**config.mk**
```make
export PLATFORM = ihp-sg13g2
export DESIGN_NAME = mem_phase_port
export DESIGN_NICKNAME = d
export VERILOG_FILES = /design/src/rtl/mem_phase_port_pkg.sv /design/src/rtl/mem_phase_port_wait_timer.sv /design/src/rtl/mem_phase_port.sv
export SDC_FILE = /design/constraint.sdc
export NUM_CORES = 1
export LEC_CHECK = 0
export BUFFER_PORTS_ARGS = -buffer_cell sg13g2_buf_2
export CAP_MARGIN = 30
export CORE_ASPECT_RATIO = 0.9
export CORE_MARGIN = 20
export CORE_UTILIZATION = 25
export DETAILED_ROUTE_END_ITERATION = 12
export HOLD_SLACK_MARGIN = 0.03
export PLACE_DENSITY = 0.56
export SKIP_CTS_REPAIR_TIMING = 1
export SLEW_MARGIN = 20
export SYNTH_ARGS = -nofsm -noshare
export SYNTH_HDL_FRONTEND = slang
export SYNTH_SLANG_ARGS = --single-unit
```
**constraint.sdc**
```tcl
create_clock -name clk -period 1.41 [get_ports clk]
set_input_delay 0.282 -clock clk [delete_from_list [all_inputs] [get_ports clk]]
set_output_delay 0.282 -clock clk [all_outputs]
set_load 0.1 [all_outputs]
```
**src/rtl/mem_phase_port_pkg.sv**
```systemverilog
// Shared types and constants for the two-phase memory port.
package mem_phase_port_pkg;

    typedef enum logic [1:0] {
        IDLE       = 2'd0,
        FETCH_WAIT = 2'd1,
        DATA_WAIT  = 2'd2
    } mport_state_t;

    // Instruction word loaded into ir on reset or an aborted fetch.
    localparam int unsigned NOP = 0;

endpackage

```
**src/rtl/mem_phase_port_wait_timer.sv**
```systemverilog
// Wait-state counter: cleared while idle, counts wait cycles, flags the last allowed one.
module wait_timer #(
    parameter int TIMEOUT = 15
) (
    input  logic clk,
    input  logic rst,
    input  logic clr,
    input  logic en,
    output logic expire
);

    localparam logic [7:0] LAST = 8'(TIMEOUT - 1);

    logic [7:0] count;

    // Saturates so a stuck enable can never wrap back to an early expire.
    always_ff @(posedge clk or negedge rst) begin
        if (!rst) begin
            count <= '0;
        end else if (clr) begin
            count <= '0;
        end else if (en && count != 8'hFF) begin
            count <= count + 8'd1;
        end
    end

    assign expire = en & (count == LAST);

endmodule

```
**src/rtl/mem_phase_port.sv**
```systemverilog
// Memory-side responder for the two-phase sequencer: one req/ack access per INSTR or DATA phase.
module mem_phase_port
    import mem_phase_port_pkg::*;
#(
    parameter int ADDR_W  = 16,
    parameter int DATA_W  = 32,
    parameter int TIMEOUT = 15
) (
    input  logic              clk,
    input  logic              rst,
    input  logic              instr_phase,
    input  logic [ADDR_W-1:0] pc,
    input  logic              dreq,
    input  logic              dwe,
    input  logic [ADDR_W-1:0] daddr,
    input  logic [DATA_W-1:0] dwdata,
    output logic [DATA_W-1:0] ir,
    output logic [DATA_W-1:0] rdata,
    output logic              stall,
    output logic              err,
    output logic              mem_req,
    output logic              mem_we,
    output logic [ADDR_W-1:0] mem_addr,
    output logic [DATA_W-1:0] mem_wdata,
    input  logic              mem_ack,
    input  logic [DATA_W-1:0] mem_rdata
);

    localparam logic [DATA_W-1:0] NOP_WORD = DATA_W'(NOP);

    mport_state_t state;
    mport_state_t state_next;
    logic         timer_hit;
    logic         expire;

    wait_timer #(
        .TIMEOUT (TIMEOUT)
    ) u_wait_timer (
        .clk    (clk),
        .rst    (rst),
        .clr    (state == IDLE),
        .en     (state != IDLE),
        .expire (timer_hit)
    );

    // An ack arriving on the final wait cycle takes priority over the abort.
    always_comb begin
        state_next = state;
        stall      = 1'b0;
        expire     = 1'b0;
        case (state)
            IDLE: begin
                stall = instr_phase | dreq;
                if (instr_phase) begin
                    state_next = FETCH_WAIT;
                end else if (dreq) begin
                    state_next = DATA_WAIT;
                end
            end
            FETCH_WAIT, DATA_WAIT: begin
                expire = timer_hit & ~mem_ack;
                stall  = ~mem_ack & ~expire;
                if (mem_ack || expire) begin
                    state_next = IDLE;
                end
            end
            default: state_next = IDLE;
        endcase
    end

    always_ff @(posedge clk or negedge rst) begin
        if (!rst) begin
            state     <= IDLE;
            ir        <= NOP_WORD;
            rdata     <= '0;
            err       <= 1'b0;
            mem_req   <= 1'b0;
            mem_we    <= 1'b0;
            mem_addr  <= '0;
            mem_wdata <= '0;
        end else begin
            state <= state_next;
            case (state)
                IDLE: begin
                    if (instr_phase) begin
                        mem_req  <= 1'b1;
                        mem_we   <= 1'b0;
                        mem_addr <= pc;
                    end else if (dreq) begin
                        mem_req   <= 1'b1;
                        mem_we    <= dwe;
                        mem_addr  <= daddr;
                        mem_wdata <= dwdata;
                    end
                end
                FETCH_WAIT: begin
                    if (mem_ack) begin
                        ir      <= mem_rdata;
                        mem_req <= 1'b0;
                    end else if (expire) begin
                        ir      <= NOP_WORD;
                        err     <= 1'b1;
                        mem_req <= 1'b0;
                    end
                end
                DATA_WAIT: begin
                    // Stores never touch rdata, whether they complete or abort.
                    if (mem_ack) begin
                        if (!mem_we) begin
                            rdata <= mem_rdata;
                        end
                        mem_req <= 1'b0;
                    end else if (expire) begin
                        if (!mem_we) begin
                            rdata <= '0;
                        end
                        err     <= 1'b1;
                        mem_req <= 1'b0;
                    end
                end
                default: mem_req <= 1'b0;
            endcase
        end
    end

endmodule
```
==> reports/qor.yml, run 1 <==
finalWorstPathRequiredPeriod_ps: 1590
first_global_vias: 4888
syn_to_final_growth_pct: 35.2
cts_tree: "built"
clk_pin_slew_ps: 20
drive_above_1_share_pct: 37.2
rows: 50
core_area_um2: 40400
syn-num-nets: 577
cp_max_fo: 7
vias_per_cell: 5.60
die_h_um: 233
peakVddDrop_uv: 8280
ys_ff_latch: 125
clockRootBuffer: "buf_8"
synth_ff_type: "dfrbpq_1"
dr.pass1.iters: 4
avgSynthCellArea_um2: 21.7
hold_ws_ps: 95.1
grt_max_degree: 17
cts_buffers: 49
drc: 0
grt_pass1_wl_um: 37200
period_share_pct: 113
insertion_delay_ps: 370
violations: "max-fanout violations, negative setup slack"
drt-initial-drc-count: 169
synth_top_area_share_pct: 59.4
metal2_length_um: 12400
drv_fanout: 1
finalHoldViolCount: 0
cp_data_arrival_time_ps: 1300
fin_cells: 784
clock-skew-final_ps: 4.66
status: "finished with violations"
synth_area_um2: 10300
syn_inst: 475
taps: 0
die_x_um: 254
gr-total-overflow: 0
wl_um: 25500
start_kind: "flip-flop"
start_util_pct: 25.5
cap_viol_max_count: 0
path_class: "reg -> out"
dp.cells: 728
antenna_cells: 0
io_pins: 218
synth.most_common_cell: "dfrbpq_1"
tightest_slew_ps: 253
dr_wl_metal3_um: 12900
gp_congestion: 0.591
yosysTopAreaCell: "dfrbpq_1"
cts_buffer_depth: 3
static-leakage-power_nw: 1760
setup_ws_ps: -177
grt_setup_unrepaired: "yes"
grt_usage_pct: 5.69
max_freq_ghz: 0.630
routedWlPerCell_um: 32.5
dr_wl_metal4_um: 184
power_density_nw_per_um2: 1320
fin_tns_setup_ps: -177
synth-seq-area-share_pct: 59.4
slew_violations: 0
total_power_mw: 18.4
port_buffers: 217
dieArea_um2: 59100
relSlewSlack_pct: 89.9
ff2ff_setup_slack_ps: 110
dpl.hpwl_um: 20100
critical_path_required_ps: 1130
crit_path_end_kind: "primary output"
fin_nets: 885
hp-class: "in -> reg"
fin_area_um2: 13900
synthTopCellsByArea: "dfrbpq_1 (59%), mux2_1 (11%), a21o_1 (7.9%)"
postPlaceCellArea_um2: 12400
cts_max_level: 5
cts.sinks: 125
yosysUniqueCellTypes: 30
fillers: 2584
postRouteAntennaNets: 0
vias: 4392
finalSetupViolCount: 1
netlist_top_cells_count: "dfrbpq_1 (125), a21o_1 (64), and2_1 (64), mux2_1 (64), a21oi_1 (27)"
antenna_found_initial: 0
yosys_warnings: 1
## logic make-up after synthesis
logic type	synth area share (%)
buffers and inverters	5.14
xor gates and xnor gates	0.282
and+or+nand+nor	11.4
muxes	11.3
DFF	59.4
AOI/OAI and AO/OA	12.5
## where the power goes
part | switching (mW) | internal (mW)
clock network | 1.35 | 3.36
logic | 5.22 | 1.55
registers | 0.471 | 6.42
## state kept, by name, summed over array words and instances (netlist names)
signal	cells
u_wait_timer.count	8
mem_wdata	32
mem_we	1
state	2
err	1
rdata	32
mem_req	1
ir	32
mem_addr	16
## worst max-delay path, stage by stage, from the launching register on
cell and delay (ps):
dfrbpq_2 210, nor4_2 160, nand4_1 110, buf_2 120, nand2b_1 60, o21ai_1 140, buf_16 140
## metal layers
metal   share of wire (%)  GRT usage, %  vias up
Metal1                  -             -     2344
Metal2                 49          12.3     2017
Metal3                 51          10.6       31
Metal4               0.72             0        0
Metal5                  0             0        -
## path summary, 6_finish.rpt
kind                                  startpoint            end  depth (start not counted)
max                        u_wait_timer.count[5]          stall                          6
min reg2reg                          mem_addr[1]    mem_addr[1]                          2
max reg2reg                u_wait_timer.count[5]          ir[2]                          7
min in group asynchronous                    rst  mem_wdata[11]                          2
min                                          dwe         mem_we                          3
max in group asynchronous                    rst          ir[1]                          3
## through the flow
step	utilization (%)	setup WS, ps
after CTS	34.4	-305
final	34.5	-177
after floorplan	-	-137
after global routing	34.5	-242
after global placement	30.6	111
after detailed placement	30.6	84.6
## final cells by class
cell class              instances  area, µm²  area share (%)
clock buffers                  49       1500            10.8
clock inverters                 3       16.3           0.117
inverters                       4       21.8           0.156
multi-input cells             310       3650            26.2
flip-flops and latches        125       6130            44.0
repair buffers                293       2610            18.7
## cells in the final DEF, fill, tap and decap left out, drive strengths merged, types with 3 or more instances in the layout
cell type,Yosys,final
a21o,64,64
a21oi,28,28
and2,64,64
and3,3,3
buf,36,342
dfrbpq,125,125
inv,4,7
mux2,64,64
nand2,21,21
nor2,6,6
nor2b,18,18
nor3,5,5
o21ai,22,22
Note: power is estimated with default switching activity, not from simulation.
==> run 2: changes to the inputs <==
==> constraint.sdc (replaced) <==
create_clock -name clk -period 1.41 [get_ports clk]
set_input_delay 0.282 -clock clk [delete_from_list [all_inputs] [get_ports clk]]
set_output_delay 0.282 -clock clk [all_outputs]
set_load 0.02 [all_outputs]
==> reports/qor.yml, run 2 (same netlist as run 1, synthesis figures left out) <==
vias_per_cell: 5.57
fin_tns_setup_ps: -70.6
p_comb_share_pct: 21.8
die_h_um: 233
p_sw_share_pct: 23.9
cts_max_level: 5
io_pins: 218
antenna_cells: 0
dr_wl_metal3_um: 13300
path_class: "reg -> out"
drt-initial-drc-count: 118
taps: 0
dr.pass1.iters: 4
insertion_delay_ps: 360
fin_cells: 791
finalWorstPathRequiredPeriod_ps: 1480
hp-class: "in -> reg"
pre_cts_ws_ps: 158
core_area_um2: 40400
drive_above_1_share_pct: 37.8
multiInputGateArea_um2: 3650
clock-skew-final_ps: 3.40
violations: "max-fanout violations, negative setup slack"
dpl.hpwl_um: 20200
static-leakage-power_nw: 1750
clk_pin_slew_ps: 30
p_switching_mw: 3.54
hold_ws_ps: 109
fillers: 2571
finalHoldViolCount: 0
cts_tree: "built"
cts.sinks: 125
relSlewSlack_pct: 90.4
fin_area_um2: 14000
wl_um: 25300
metal2_length_um: 11800
peakVddDrop_uv: 8740
mostFrequentLayoutCells: "buf_2 (227), dfrbpq_1 (120), and2_1 (64), a21o_1 (64), mux2_1 (64)"
final_common_cell: "buf_2"
vias: 4407
drv_fanout: 1
grt_max_degree: 17
start_kind: "flip-flop"
cts_buffer_depth: 3
finalSetupViolCount: 1
regArea_um2: 6130
grt_pass1_wl_um: 37100
cap_viol_max_count: 0
total_power_mw: 14.8
antenna_found_initial: 0
reg.largest.list: "ir (32), mem_wdata (32), rdata (32)"
syn_to_final_growth_pct: 36.1
port_buffers: 217
internal_power_mw: 11.3
period_share_pct: 105
dieArea_um2: 59100
power_density_nw_per_um2: 1060
postRouteAntennaNets: 0
critical_path_required_ps: 1130
grt_setup_unrepaired: "yes"
p_clk_share_pct: 31.7
drc: 0
seq_power_share_pct: 46.5
gp_congestion: 0.601
max_freq_ghz: 0.675
grt_usage_pct: 5.64
cp_max_fo: 3
first_global_vias: 5078
setup_ws_ps: -70.6
status: "finished with violations"
rows: 50
final_core_util_pct: 34.7
cts_buffers: 49
routedWlPerCell_um: 32.0
dr_wl_metal4_um: 139
tightest_slew_ps: 242
gr-total-overflow: 0
clockRootBuffer: "buf_8"
fin_nets: 892
dp.cells: 733
slew_violations: 0
start_util_pct: 25.5
postPlaceCellArea_um2: 12400
cp_data_arrival_time_ps: 1200
die_x_um: 254
crit_path_end_kind: "primary output"
## run 2: changes by cell type in the layout (fill, tap and decap cells not counted)
cell,before,now
buf_16,17,16
buf_4,4,8
buf_2,229,227
buf_8,33,36
dfrbpq_2,2,5
buf_1,59,62
dfrbpq_1,123,120
## run 2: layer usage
| layer | track usage [%] | vias to the layer above | part of all wire [%] |
|---|---|---|---|
| Metal5 | 0 | - | 0.19 |
| Metal4 | 0.0368 | 4 | 0.55 |
| Metal3 | 11.0 | 23 | 53 |
| Metal2 | 11.5 | 2009 | 47 |
| Metal1 | - | 2371 | - |
## run 2: worst max-delay path, cell delays in order (launching register included)
cell,delay [ps]
dfrbpq_2,190
nor4_2,170
nand4_1,150
nand2b_1,90
o21ai_1,110
buf_2,120
## run 2: path summary, 6_finish.rpt
kind	start	slack, ps	depth (start not counted)	to
worst min register to register	mem_addr[1]	280	2	mem_addr[1]
max in group asynchronous	rst	760	3	ir[11]
worst min-delay path	dwe	110	3	mem_we
worst max-delay path	u_wait_timer.count[4]	-70	5	stall
worst max register to register	u_wait_timer.count[4]	150	7	rdata[4]
min in group asynchronous	rst	210	1	u_wait_timer.count[5]
## run 2: layout make-up
cell class                 count  share of cell area (%)
clock inverter                 3                   0.116
inverter                       4                   0.155
sequential                   125                    43.7
clock buffer                  49                    10.7
multi-input combinational    310                    26.0
timing repair buffer         300                    19.2
## run 2: power groups by stage
| stage | Combinational, mW | Sequential (mW) | Clock (mW) |
|---|---|---|---|
| finish | 3.24 | 6.90 | 4.71 |
| global route | 3.49 | 7.02 | 4.97 |
| CTS | 3.29 | 6.91 | 4.78 |
| detailed placement | 3.30 | 6.92 | 0 |
| global placement | 3.27 | 6.95 | 0 |
| floorplan | 1.18 | 7.50 | 0 |
